===== src/rtl/uart_pkg.sv =====
// rtl/uart_pkg.sv - shared UART types, parity codes and baud divisor helper
package uart_pkg;

    typedef enum logic [2:0] {
        TX_IDLE   = 3'd0,
        TX_START  = 3'd1,
        TX_DATA   = 3'd2,
        TX_PARITY = 3'd3,
        TX_STOP   = 3'd4
    } tx_state_t;

    localparam int PARITY_NONE = 0;
    localparam int PARITY_EVEN = 1;
    localparam int PARITY_ODD  = 2;

    // Rounded divisor so that the bit period error stays within half a clock.
    function automatic int clks_per_bit(input int clk_freq, input int baud);
        return (clk_freq + baud / 2) / baud;
    endfunction

endpackage


===== src/rtl/uart_baud_cnt.sv =====
// rtl/uart_baud_cnt.sv - bit-period counter with clear, end-of-bit and pre-end flags
module uart_baud_cnt #(
    parameter int CLKS_PER_BIT = 16
) (
    input  logic i_clk,
    input  logic i_rst,
    input  logic i_clear,
    output logic o_bit_end,
    output logic o_pre_end
);

    localparam int CNT_W = $clog2(CLKS_PER_BIT);
    localparam logic [CNT_W-1:0] LAST = CNT_W'(CLKS_PER_BIT - 1);
    localparam logic [CNT_W-1:0] PRE  = CNT_W'(CLKS_PER_BIT - 2);

    logic [CNT_W-1:0] r_cnt;

    always_ff @(posedge i_clk or posedge i_rst) begin
        if (i_rst) begin
            r_cnt <= '0;
        end else if (i_clear || r_cnt == LAST) begin
            r_cnt <= '0;
        end else begin
            r_cnt <= r_cnt + CNT_W'(1);
        end
    end

    assign o_bit_end = (r_cnt == LAST);
    assign o_pre_end = (r_cnt == PRE);

endmodule


===== src/rtl/uart_tx.sv =====
// rtl/uart_tx.sv - 8N1/8E1/8O1/8x2 UART transmitter with registered outputs
module uart_tx
    import uart_pkg::*;
#(
    parameter int CLK_FREQ  = 100_000_000,
    parameter int BAUD      = 115200,
    parameter int PARITY    = 0,
    parameter int STOP_BITS = 1
) (
    input  logic       clk,
    input  logic       reset,
    input  logic [7:0] uart_din,
    input  logic       uart_tx_start,
    output logic       tx_done,
    output logic       tx_done_tick,
    output logic       tx
);

    localparam int CPB = clks_per_bit(CLK_FREQ, BAUD);

    generate
        if (CPB < 4) begin : g_bad_baud
            $error("uart_tx: CLKS_PER_BIT must be at least 4");
        end
        if (PARITY != PARITY_NONE && PARITY != PARITY_EVEN && PARITY != PARITY_ODD) begin : g_bad_parity
            $error("uart_tx: PARITY must be 0, 1 or 2");
        end
        if (STOP_BITS != 1 && STOP_BITS != 2) begin : g_bad_stop
            $error("uart_tx: STOP_BITS must be 1 or 2");
        end
    endgenerate

    tx_state_t  r_state;
    logic [7:0] r_shift;
    logic [7:0] r_byte;
    logic [2:0] r_bit_idx;
    logic       r_tx;
    logic       r_done;
    logic       r_tick;

    logic w_bit_end;
    logic w_pre_end;
    logic w_parity;
    logic w_last_stop;

    // Counter is held at zero while idle so the start bit gets a full period.
    uart_baud_cnt #(
        .CLKS_PER_BIT(CPB)
    ) u_baud (
        .i_clk    (clk),
        .i_rst    (reset),
        .i_clear  (r_state == TX_IDLE),
        .o_bit_end(w_bit_end),
        .o_pre_end(w_pre_end)
    );

    assign w_parity    = (^r_byte) ^ (PARITY == PARITY_ODD);
    assign w_last_stop = (STOP_BITS == 1) || r_bit_idx[0];

    always_ff @(posedge clk or posedge reset) begin
        if (reset) begin
            r_state   <= TX_IDLE;
            r_shift   <= '0;
            r_byte    <= '0;
            r_bit_idx <= '0;
            r_tx      <= 1'b1;
            r_done    <= 1'b1;
            r_tick    <= 1'b0;
        end else begin
            r_tick <= 1'b0;
            case (r_state)
                TX_IDLE: begin
                    r_tx   <= 1'b1;
                    r_done <= 1'b1;
                    if (uart_tx_start) begin
                        r_shift <= uart_din;
                        r_byte  <= uart_din;
                        r_tx    <= 1'b0;
                        r_done  <= 1'b0;
                        r_state <= TX_START;
                    end
                end
                TX_START: begin
                    if (w_bit_end) begin
                        r_bit_idx <= '0;
                        r_tx      <= r_shift[0];
                        r_state   <= TX_DATA;
                    end
                end
                TX_DATA: begin
                    if (w_bit_end) begin
                        r_shift <= r_shift >> 1;
                        if (r_bit_idx == 3'd7) begin
                            r_bit_idx <= '0;
                            if (PARITY != PARITY_NONE) begin
                                r_tx    <= w_parity;
                                r_state <= TX_PARITY;
                            end else begin
                                r_tx    <= 1'b1;
                                r_state <= TX_STOP;
                            end
                        end else begin
                            r_bit_idx <= r_bit_idx + 3'd1;
                            r_tx      <= r_shift[1];
                        end
                    end
                end
                TX_PARITY: begin
                    if (w_bit_end) begin
                        r_bit_idx <= '0;
                        r_tx      <= 1'b1;
                        r_state   <= TX_STOP;
                    end
                end
                TX_STOP: begin
                    // Tick is registered one cycle early so it covers the final stop cycle.
                    if (w_pre_end && w_last_stop) begin
                        r_tick <= 1'b1;
                    end
                    if (w_bit_end) begin
                        if (w_last_stop) begin
                            r_bit_idx <= '0;
                            r_done    <= 1'b1;
                            r_state   <= TX_IDLE;
                        end else begin
                            r_bit_idx <= r_bit_idx + 3'd1;
                        end
                    end
                end
                default: begin
                    r_tx    <= 1'b1;
                    r_done  <= 1'b1;
                    r_state <= TX_IDLE;
                end
            endcase
        end
    end

    assign tx           = r_tx;
    assign tx_done      = r_done;
    assign tx_done_tick = r_tick;

endmodule

===== config.mk =====
export PLATFORM = ihp-sg13g2
export DESIGN_NAME = uart_tx
export DESIGN_NICKNAME = d
export VERILOG_FILES = /design/src/rtl/uart_pkg.sv /design/src/rtl/uart_baud_cnt.sv /design/src/rtl/uart_tx.sv
export SDC_FILE = /design/constraint.sdc
export NUM_CORES = 1
export LEC_CHECK = 0
export BUFFER_PORTS_ARGS = -buffer_cell sg13g2_buf_1
export CAP_MARGIN = 20
export CORE_AREA = 30 30 112 99
export DETAILED_ROUTE_END_ITERATION = 6
export DIE_AREA = 0 0 142 129
export PLACE_DENSITY = 0.75
export REMOVE_ABC_BUFFERS = 1
export SYNTH_ARGS = -nofsm -noshare
export SYNTH_HDL_FRONTEND = slang
export SYNTH_SLANG_ARGS = --single-unit

===== constraint.sdc =====
create_clock -name clk -period 1.1 [get_ports clk]
set_input_delay 0.11 -clock clk [delete_from_list [all_inputs] [get_ports clk]]
set_output_delay 0.11 -clock clk [all_outputs]
set_load 0.02 [all_outputs]

==> run metrics, run 1 <==
DRC Markers=0; Filler cells=311; ratio of cells with drive above 1 in the final layout=11.0%; Final Hold Fails=0; # setup viols final=0; max-slew violations=0; cts hold-fix bufs=0; Detail Route Antenna Nets=0; clock-pin slew on the worst setup and hold paths=0.05 ns; via count=1,070; Seq/Total Area, Yosys=51.3%; CTS tree=built; total core area=5550 um^2; die area=18,300 um^2; sequential share of power=76.4%; # Taps=0; Metal2 WL=2600 um; clock skew=0.00180 ns; initial antenna violation count=0; Psw=215 uW; Seq cells post-synth=27; CP arrival=1.12 ns; H-tree Lvls=2; die height=129 um; number of global-route vias before repair=1,115; largest cells by area after synthesis=dfrbpq_1 51%, mux2_1 11%, nor2_1 4.8%; Nets=184; GPL Wtd Cong=0.453; cts bufs inserted=5; dpl hpwl=3390 um; WL Metal3=1690 um; Synth top area share=51.3%; Vias/cell=6.22; f_max=959 MHz; Setup TNS=0 ns; Final Util=50.8%; Pleak=185 nW; status=finished, final reports clean; synth unique cells=28; Final Cycle Share=94.8%; hold_ws=0.0800 ns; Ports=14; Slew HR=91.5%; Pint=1.48 mW; WL/cell=25.3 um; Worst-Margin Slew=0.213 ns; worst path required time=1.18 ns; max-fanout violation count=0; I/O Buffers=13; n_diodes=0; Die Width=142 um; top metal layer carrying routed signals=Metal4; initial DRC count=43; min-delay worst type=input pin to register; RSZ-0062 raised after global routing=no; kind of critical path=register to register; yosys warns=1; final worst path period need=1.04 ns; crit path capture type=register; Worst VDD drop=3.48 mV; synthesis-to-finish area growth=9.28%; maximum fanout along the worst path=8; drt total wl=4360 um; Root Buffer=buf_4; clk buf depth=2; max cap viols=0; Clk pwr share=21.7%; DR pass1 iterations=4; Setup crit start kind=register; Synth Cell Area=2580 um^2; Logic pwr share=2.0%; Synth Instances=145; Clock Sinks=27; largest net degree at the start of global routing=9; PwrDens=600 nW/um^2; cts repair resizes=0; # rows=18; Setup WS pre-CTS=0.0501 ns; syn avg cell area=17.8 um^2; Metal4 wire len=69 um; Setup Buffers After CTS=0; Skew-Pair Late Insertion Delay=0.19 ns; first-pass GRT wire length=6980 um; gr usage total=3.42%; Sw Ratio=12.7%; GRT overflow=0; cell accounting for the most synthesized area=dfrbpq_1; Initial Utilization=46.5%; Total Power=1.69 mW; final setup margin=0.0576 ns
logic make-up (layout without fill, tap and decap cells):
kind of cell    after synthesis  in the layout  share of synthesized area, %
simple gates                 61             61                          21.7
buf+inv                      16             43                          4.78
mux                          15             15                          10.5
xor+xnor                      9              9                          5.06
flops                        27             27                          51.3
compound gates               17             17                          6.61
worst max-delay path: stages (launching register included):
cell	delay, ns
dfrbpq_1	0.24
and2_2	0.16
nand3_1	0.10
o21ai_1	0.15
buf_8	0.13
mux2_1	0.16
cells in the final DEF, fill, tap and decap left out, drive strengths merged:
cell type / count
buf: 33
dfrbpq: 27
nor2: 19
mux2: 15
inv: 10
o21ai: 10
nand2: 9
nand3: 8
xor2: 6
and2: 6
nand4: 5
nand2b: 4
and4: 3
xnor2: 3
nor3: 3
a21oi: 2
a22oi: 2
a21o: 2
and3: 2
nor4: 1
or3: 1
a221oi: 1
cells in the mapped netlist:
cell,count
o21ai_1,10
nand2_2,1
xor2_1,6
nor4_1,1
buf_4,3
a22oi_1,2
nand3_1,8
and2_1,5
nand2b_1,4
a21o_1,2
nor3_2,1
buf_2,1
and4_1,3
nor3_1,2
and3_1,2
a221oi_1,1
inv_1,9
mux2_1,15
buf_1,3
and2_2,1
nor2_1,17
nor2_2,2
a21oi_1,2
or3_1,1
dfrbpq_1,27
xnor2_1,3
nand2_1,8
nand4_1,5
metal layers:
layer	vias to the layer above	global-route usage, %
Metal1	574	-
Metal2	485	9.37
Metal3	11	4.86
Metal4	0	0
Metal5	-	0
final timing paths:
path / cells past startpoint / startpoint / slack [ns] / to
max: 5 / u_baud.r_cnt[0] / 0.06 / r_shift[6]
min: 3 / uart_din[7] / 0.08 / r_shift[7]
max reg2reg: 5 / u_baud.r_cnt[0] / 0.06 / r_shift[6]
min reg2reg: 2 / r_shift[7] / 0.30 / r_shift[7]
max in group asynchronous: 3 / reset / 0.54 / r_state[1]
min in group asynchronous: 2 / reset / 0.28 / tx_done
final cells by class:
class / instances / area [um^2] / share of cell area [%]
clock buffers: 5 / 72.6 / 2.57
clock inverters: 1 / 5.44 / 0.193
inverters: 9 / 49.0 / 1.74
multi-input cells: 102 / 1140 / 40.4
flip-flops and latches: 27 / 1330 / 47.1
repair buffers: 28 / 225 / 7.98
state kept, by name (all words and copies together) (netlist names):
signal and count:
r_shift 8, tx_done 1, tx 1, r_bit_idx 3
r_state 3, u_baud.r_cnt 10, tx_done_tick 1
power groups by stage:
stage	Combinational (mW)	Clock, mW	Sequential (mW)
5_1_grt	0.0362	0.418	1.29
3_3_place_gp	0.0311	0	1.31
2_1_floorplan	0.0162	0	1.31
4_1_cts	0.0331	0.384	1.29
6_report	0.0333	0.367	1.29
3_5_place_dp	0.0330	0	1.31
stage by stage:
| stage | instance area [um^2] | instances |
|---|---|---|
| final | 2820 | 172 |
| after global routing | 2820 | 172 |
| after CTS | 2810 | 172 |
| after detailed placement | 2730 | 166 |
| after global placement | 2730 | 166 |
| after floorplan | 2510 | 138 |
(Power assumes the default switching activity.)
==> run 2: changes to the inputs <==
--- a/config.mk
+++ b/config.mk
@@ -5,7 +5,7 @@
 export SDC_FILE = /design/constraint.sdc
 export NUM_CORES = 1
 export LEC_CHECK = 0
-export BUFFER_PORTS_ARGS = -buffer_cell sg13g2_buf_1
+export BUFFER_PORTS_ARGS = -buffer_cell sg13g2_buf_2
 export CAP_MARGIN = 20
 export CORE_AREA = 30 30 112 99
 export DETAILED_ROUTE_END_ITERATION = 6
==> run 2 against run 1 <==
  * Hold slack gained 0.0029 ns
  * Critical path depth did not move
  * Combinational power is 4% higher
  * Count of clock-buffer cells in the layout stayed put
  * First-iteration DRC count is the same
  * Worst setup slack got worse by 0.0068 ns
  * Sequential share of layout area is 0.49 points lower
  * Clock power increased by 3%
  * Via count increased by 0.47%
  * Critical path type unchanged
  * Largest power group unchanged
  * Highest routed layer unchanged
==> run metrics, run 2 (synthesis results as in run 1) <==
status=finished, final reports clean (unchanged); Setup TNS=0 ns (unchanged); WP buf/inv=1 (unchanged); CP arrival=1.13 ns (was 1.12 ns); gr usage total=3.34% (was 3.42%); max-slew violations=0 (unchanged); Metal2 WL=2560 um (was 2600 um); min-delay worst type=input pin to register (unchanged); RR Endpoint=r_shift[5] (was r_shift[6]); most common cell after layout, fill and taps aside=dfrbpq_1; Multi-input gate area=1140 um^2 (about the same); register with the most flip-flops=u_baud.r_cnt (unchanged); largest net degree at the start of global routing=9 (unchanged); cts hold-fix bufs=0 (unchanged); Pleak=183 nW (was 185 nW); # setup viols final=0 (unchanged); final setup margin=0.0508 ns (was 0.0576 ns); dpl cells=167 (was 166); Top delay family on crit path=simple AND/OR/NAND/NOR gates (unchanged); registers with the most flip-flops=u_baud.r_cnt x10, r_shift x8 (unchanged); kind of critical path=register to register (unchanged); max cap viols=0 (unchanged); CP max stage cell=dfrbpq_1 (unchanged); clock skew=0.00433 ns (was 0.00180 ns); Non-Filler Instances=173 (was 172); WL/cell=25.1 um (was 25.3 um); GPL Wtd Cong=0.453 (unchanged); CP peak stage delay=0.21 ns (was 0.24 ns); number of global-route vias before repair=1,129 (was 1,115); R2R cell count=5 (unchanged); Die Width=142 um (unchanged); Ports=14 (unchanged); CP Cell Sequence=and2_2 -> nand4_1 -> o21ai_1 -> buf_8 -> mux2_1 (was and2_2 -> nand3_1 -> o21ai_1 -> buf_8 -> mux2_1); register area=1320 um^2 (was 1330 um^2); Filler cells=316 (was 311); initial antenna violation count=0 (unchanged); total core area=5550 um^2 (unchanged); WL Metal3=1700 um (was 1690 um); crit path capture type=register (unchanged); worst path required time=1.18 ns (about the same); ratio of cells with drive above 1 in the final layout=15.6% (was 11.0%); Slew HR=90.3% (was 91.5%); Setup WS pre-CTS=0.0740 ns (was 0.0501 ns); clk buf depth=2 (unchanged); cts bufs inserted=5 (unchanged); final worst path period need=1.05 ns (was 1.04 ns); Initial Utilization=46.5% (unchanged); Worst VDD drop=3.83 mV (was 3.48 mV); max-fanout violation count=0 (unchanged); initial DRC count=43 (unchanged); Final Instance Area=2840 um^2 (was 2820 um^2); Final Cycle Share=95.4% (was 94.8%); Vias/cell=6.21 (was 6.22); hold_ws=0.0830 ns (was 0.0800 ns); clock-pin slew on the worst setup and hold paths=0.05 ns (about the same); synthesis-to-finish area growth=10.1% (was 9.28%); Clock Sinks=27 (unchanged); DR pass1 iterations=4 (unchanged); Final Util=51.2% (was 50.8%); die height=129 um (unchanged); PwrDens=600 nW/um^2 (about the same); Root Buffer=buf_4 (unchanged); n_diodes=0 (unchanged); drt total wl=4340 um (was 4360 um); cts repair resizes=0 (unchanged); CTS tree=built (unchanged); # Taps=0 (unchanged); Metal4 wire len=83 um (was 69 um); r2r setup slk=0.05 ns (was 0.06 ns); DRC Markers=0 (unchanged); via count=1,075 (was 1,070); CP Capture Point=r_shift[5] (was r_shift[6]); crit path launch=u_baud.r_cnt[6] (was u_baud.r_cnt[0]); commonest cells after routing, fill and taps aside=26 x dfrbpq_1, 16 x nor2_1, 15 x mux2_1 (was 24 x buf_1, 24 x dfrbpq_1, 16 x nor2_1); die area=18,300 um^2 (unchanged); Nets=185 (was 184); Total Power=1.70 mW (was 1.69 mW); Skew-Pair Late Insertion Delay=0.20 ns (was 0.19 ns); dpl hpwl=3440 um (was 3390 um); Setup Buffers After CTS=0 (unchanged); Worst-Margin Slew=0.244 ns (was 0.213 ns); Final Hold Fails=0 (unchanged); Detail Route Antenna Nets=0 (unchanged); first-pass GRT wire length=6840 um (was 6980 um); Largest register FFs=10 (unchanged); Crit path depth=5 (unchanged); f_max=953 MHz (was 959 MHz); RSZ-0062 raised after global routing=no (unchanged); H-tree Lvls=2 (unchanged); # rows=18 (unchanged); Placed Area=2760 um^2 (was 2730 um^2); maximum fanout along the worst path=8 (unchanged); I/O Buffers=13 (unchanged); Setup crit start kind=register (unchanged); GRT overflow=0 (unchanged); worst r2r src=u_baud.r_cnt[6] (was u_baud.r_cnt[0])
## run 2: cell count changes in the layout (fill, tap and decap cells not counted)
cell	before	now
and2_1	4	5
and2_2	2	1
buf_1	24	14
buf_2	3	14
dfrbpq_1	24	26
dfrbpq_2	3	1
## run 2: layout make-up
type,count,area share [%]
clock inverters,1,0.192
flip-flops and latches,27,46.6
clock buffers,5,2.55
multi-input cells,102,40.0
inverters,9,1.72
repair buffers,29,8.88
## run 2: worst reg2reg max path, stage by stage (launching register included)
cell	delay, ns
dfrbpq_1	0.21
and2_2	0.13
nand4_1	0.14
o21ai_1	0.17
buf_8	0.13
mux2_1	0.16
## run 2: how the worst min path moves through the flow
stage / slack [ns] / depth (start not counted) / endpoint / from
CTS: 0.08 / 3 / r_shift[7] / uart_din[7]
global route: 0.08 / 3 / r_shift[7] / uart_din[7]
global placement: 0.29 / 3 / r_shift[7] / uart_din[7]
detailed placement: 0.28 / 3 / r_shift[7] / uart_din[7]
floorplan: 0.21 / 2 / r_shift[7] / uart_din[7]
finish: 0.08 / 3 / r_shift[7] / uart_din[7]
## run 2: power breakdown
part	total (mW)	internal (mW)	switching (mW)
Clock	0.377	0.171	0.206
Combinational	0.0347	0.0162	0.0185
Sequential	1.29	1.29	0
Total	1.70	1.48	0.224
## run 2: routing by layer
layer | up-vias | share of wire, % | global-route usage (%)
Metal5 | - | 0 | 0
Metal4 | 0 | 1.9 | 0
Metal3 | 22 | 39 | 4.92
Metal2 | 475 | 59 | 8.94
Metal1 | 578 | - | -
==> run 3: changes to the inputs <==
--- a/config.mk
+++ b/config.mk
@@ -7,9 +7,9 @@
 export LEC_CHECK = 0
 export BUFFER_PORTS_ARGS = -buffer_cell sg13g2_buf_2
 export CAP_MARGIN = 20
-export CORE_AREA = 30 30 112 99
+export CORE_AREA = 20 20 102 89
 export DETAILED_ROUTE_END_ITERATION = 6
-export DIE_AREA = 0 0 142 129
+export DIE_AREA = 0 0 122 109
 export PLACE_DENSITY = 0.75
 export REMOVE_ABC_BUFFERS = 1
 export SYNTH_ARGS = -nofsm -noshare
==> run 3 against run 2 <==
  * Hold slack gained 0.011 ns
  * Worst setup slack got worse by 0.0080 ns
  * Design area up 0.70%
  * Combinational power increased by 6%
  * Global-route usage increased by 1.2 points
  * Critical path type unchanged
  * Largest power group unchanged
==> run metrics, run 3 (synthesis results as in run 1) <==
register with the most flip-flops=u_baud.r_cnt (unchanged); Pint=1.48 mW (about the same); Nets=188 (was 185); Skew-Pair Late Insertion Delay=0.20 ns (about the same); drt total wl=4340 um (about the same); Detail Route Antenna Nets=0 (unchanged); I/O Buffers=13 (unchanged); Vias/cell=6.14 (was 6.21); CP Cell Sequence=and2_2 -> nand4_1 -> o21ai_1 -> buf_4 -> mux2_1 (was and2_2 -> nand4_1 -> o21ai_1 -> buf_8 -> mux2_1); Clock Sinks=27 (unchanged); WP buf/inv=1 (unchanged); via count=1,081 (was 1,075); Final Hold Fails=0 (unchanged); Initial Utilization=49.2% (was 46.5%); total core area=5240 um^2 (was 5550 um^2); largest net degree at the start of global routing=9 (unchanged); initial antenna violation count=0 (unchanged); CP peak stage delay=0.20 ns (was 0.21 ns); number of global-route vias before repair=1,111 (was 1,129); Worst VDD drop=5.71 mV (was 3.83 mV); Setup crit start kind=register (unchanged); critical hold path startpoint=uart_din[7] (unchanged); clock skew=0.00310 ns (was 0.00433 ns); Psw=218 uW (was 224 uW); max-fanout violation count=0 (unchanged); Final Util=54.6% (was 51.2%); synthesis-to-finish area growth=10.9% (was 10.1%); final worst path period need=1.06 ns (was 1.05 ns); hold_ws=0.0944 ns (was 0.0830 ns); PwrDens=594 nW/um^2 (was 600 nW/um^2); GPL Wtd Cong=0.482 (was 0.453); die area=13,300 um^2 (was 18,300 um^2); die height=109 um (was 129 um); CP arrival=1.14 ns (was 1.13 ns); Filler cells=289 (was 316); Top delay family on crit path=simple AND/OR/NAND/NOR gates (unchanged); # Taps=0 (unchanged); Total Power=1.70 mW (about the same); most common cell after layout, fill and taps aside=dfrbpq_1 (unchanged); # rows=17 (was 18); max-slew violations=0 (unchanged); Ports=14 (unchanged); status=finished, final reports clean (unchanged); Final Cycle Share=96.1% (was 95.4%); Sw Ratio=12.8% (was 13.2%); sequential share of power=76.1% (was 75.8%); crit path launch=u_baud.r_cnt[5] (was u_baud.r_cnt[6]); Clk pwr share=21.7% (was 22.1%); cts bufs inserted=5 (unchanged); clk buf depth=2 (unchanged); min-delay worst type=input pin to register (unchanged); cts hold-fix bufs=0 (unchanged); dpl hpwl=3290 um (was 3440 um); Slew HR=91.1% (was 90.3%); initial DRC count=57 (was 43); Die Width=122 um (was 142 um); registers with the most flip-flops=u_baud.r_cnt x10, r_shift x8 (unchanged); max cap viols=0 (unchanged); DRC Markers=0 (unchanged); Setup TNS=0 ns (unchanged); Logic pwr share=2.2% (was 2.0%); GRT overflow=0 (unchanged); ratio of cells with drive above 1 in the final layout=17.6% (was 15.6%); gr usage total=4.57% (was 3.34%); worst r2r src=u_baud.r_cnt[5] (was u_baud.r_cnt[6]); f_max=946 MHz (was 953 MHz); crit path capture type=register (unchanged); maximum fanout along the worst path=8 (unchanged); kind of critical path=register to register (unchanged); WL/cell=24.7 um (was 25.1 um); Final Instance Area=2860 um^2 (was 2840 um^2); Pleak=163 nW (was 183 nW); # setup viols final=0 (unchanged); CP max stage cell=dfrbpq_2 (was dfrbpq_1); Root Buffer=buf_4 (unchanged); n_diodes=0 (unchanged); first-pass GRT wire length=6700 um (was 6840 um); CTS tree=built (unchanged); commonest cells after routing, fill and taps aside=23 x dfrbpq_1, 17 x buf_1, 16 x nor2_1 (was 26 x dfrbpq_1, 16 x nor2_1, 15 x mux2_1); RSZ-0062 raised after global routing=yes (was no); Worst-Margin Slew=0.223 ns (was 0.244 ns); DR pass1 iterations=4 (unchanged); clock-pin slew on the worst setup and hold paths=0.05 ns (about the same); Largest register FFs=10 (unchanged); Placed Area=2750 um^2 (was 2760 um^2); worst path required time=1.18 ns (about the same); H-tree Lvls=2 (unchanged)
==> run 3: cell types whose count changed in the layout (fill, tap and decap cells not counted) <==
cell and change:
and2_1 -1, and2_2 +1, buf_1 +3, buf_4 +1, buf_8 -1, dfrbpq_1 -3
dfrbpq_2 +3
==> run 3: metrics by stage <==
step | worst slack [ns] | cells
global route | -0.0120 | 176
CTS | 0.00543 | 173
detailed placement | 0.0135 | 167
finish | 0.0428 | 176
floorplan | -0.173 | 138
global placement | 0.0770 | 167
==> run 3: path summary, 6_finish.rpt <==
path / endpoint / slack, ns / cells after the start
max in group asynchronous: u_baud.r_cnt[4] / 0.58 / 3
min in group asynchronous: r_shift[4] / 0.23 / 2
min: r_shift[7] / 0.09 / 3
min reg2reg: u_baud.r_cnt[0] / 0.30 / 1
max reg2reg: r_shift[0] / 0.04 / 5
max: r_shift[0] / 0.04 / 5
==> run 3: layer usage <==
metal / vias up / wire [um] / GRT usage [%]
Metal2: 481 / 2550 / 11.9
Metal1: 578 / - / -
Metal3: 22 / 1710 / 6.86
Metal4: 0 / 89 / 0
Metal5: - / 0 / 0
==> run 3: final cells by class <==
cell class	instances	area (um^2)	area share, %
Sequential cell	27	1330	46.5
Clock inverter	1	5.44	0.190
Multi-Input combinational cell	102	1140	39.8
Timing Repair Buffer	32	265	9.26
Clock buffer	5	72.6	2.54
Inverter	9	49.0	1.71
==> run 3: timing repair <==
item                                    in CTS  in global routing
setup buffers                                0                  3
pin swaps                                    1                  3
endpoints found under the setup margin       7                 18
resized for setup                            0                  7
==> run 3: tightest hold or removal path, delay by kind of cell <==
kind	cells	cell delay [ns]
AOI/OAI and AO/OA	1	0.05
buffers and inverters	1	0.06
and+or+nand+nor	1	0.04
==> run 3: power groups by stage <==
stage | combinational, mW | sequential, mW | clock [mW]
finish | 0.0367 | 1.29 | 0.369
global route | 0.0394 | 1.29 | 0.419
CTS | 0.0366 | 1.29 | 0.382
detailed placement | 0.0365 | 1.31 | 0
global placement | 0.0346 | 1.31 | 0
floorplan | 0.0162 | 1.31 | 0
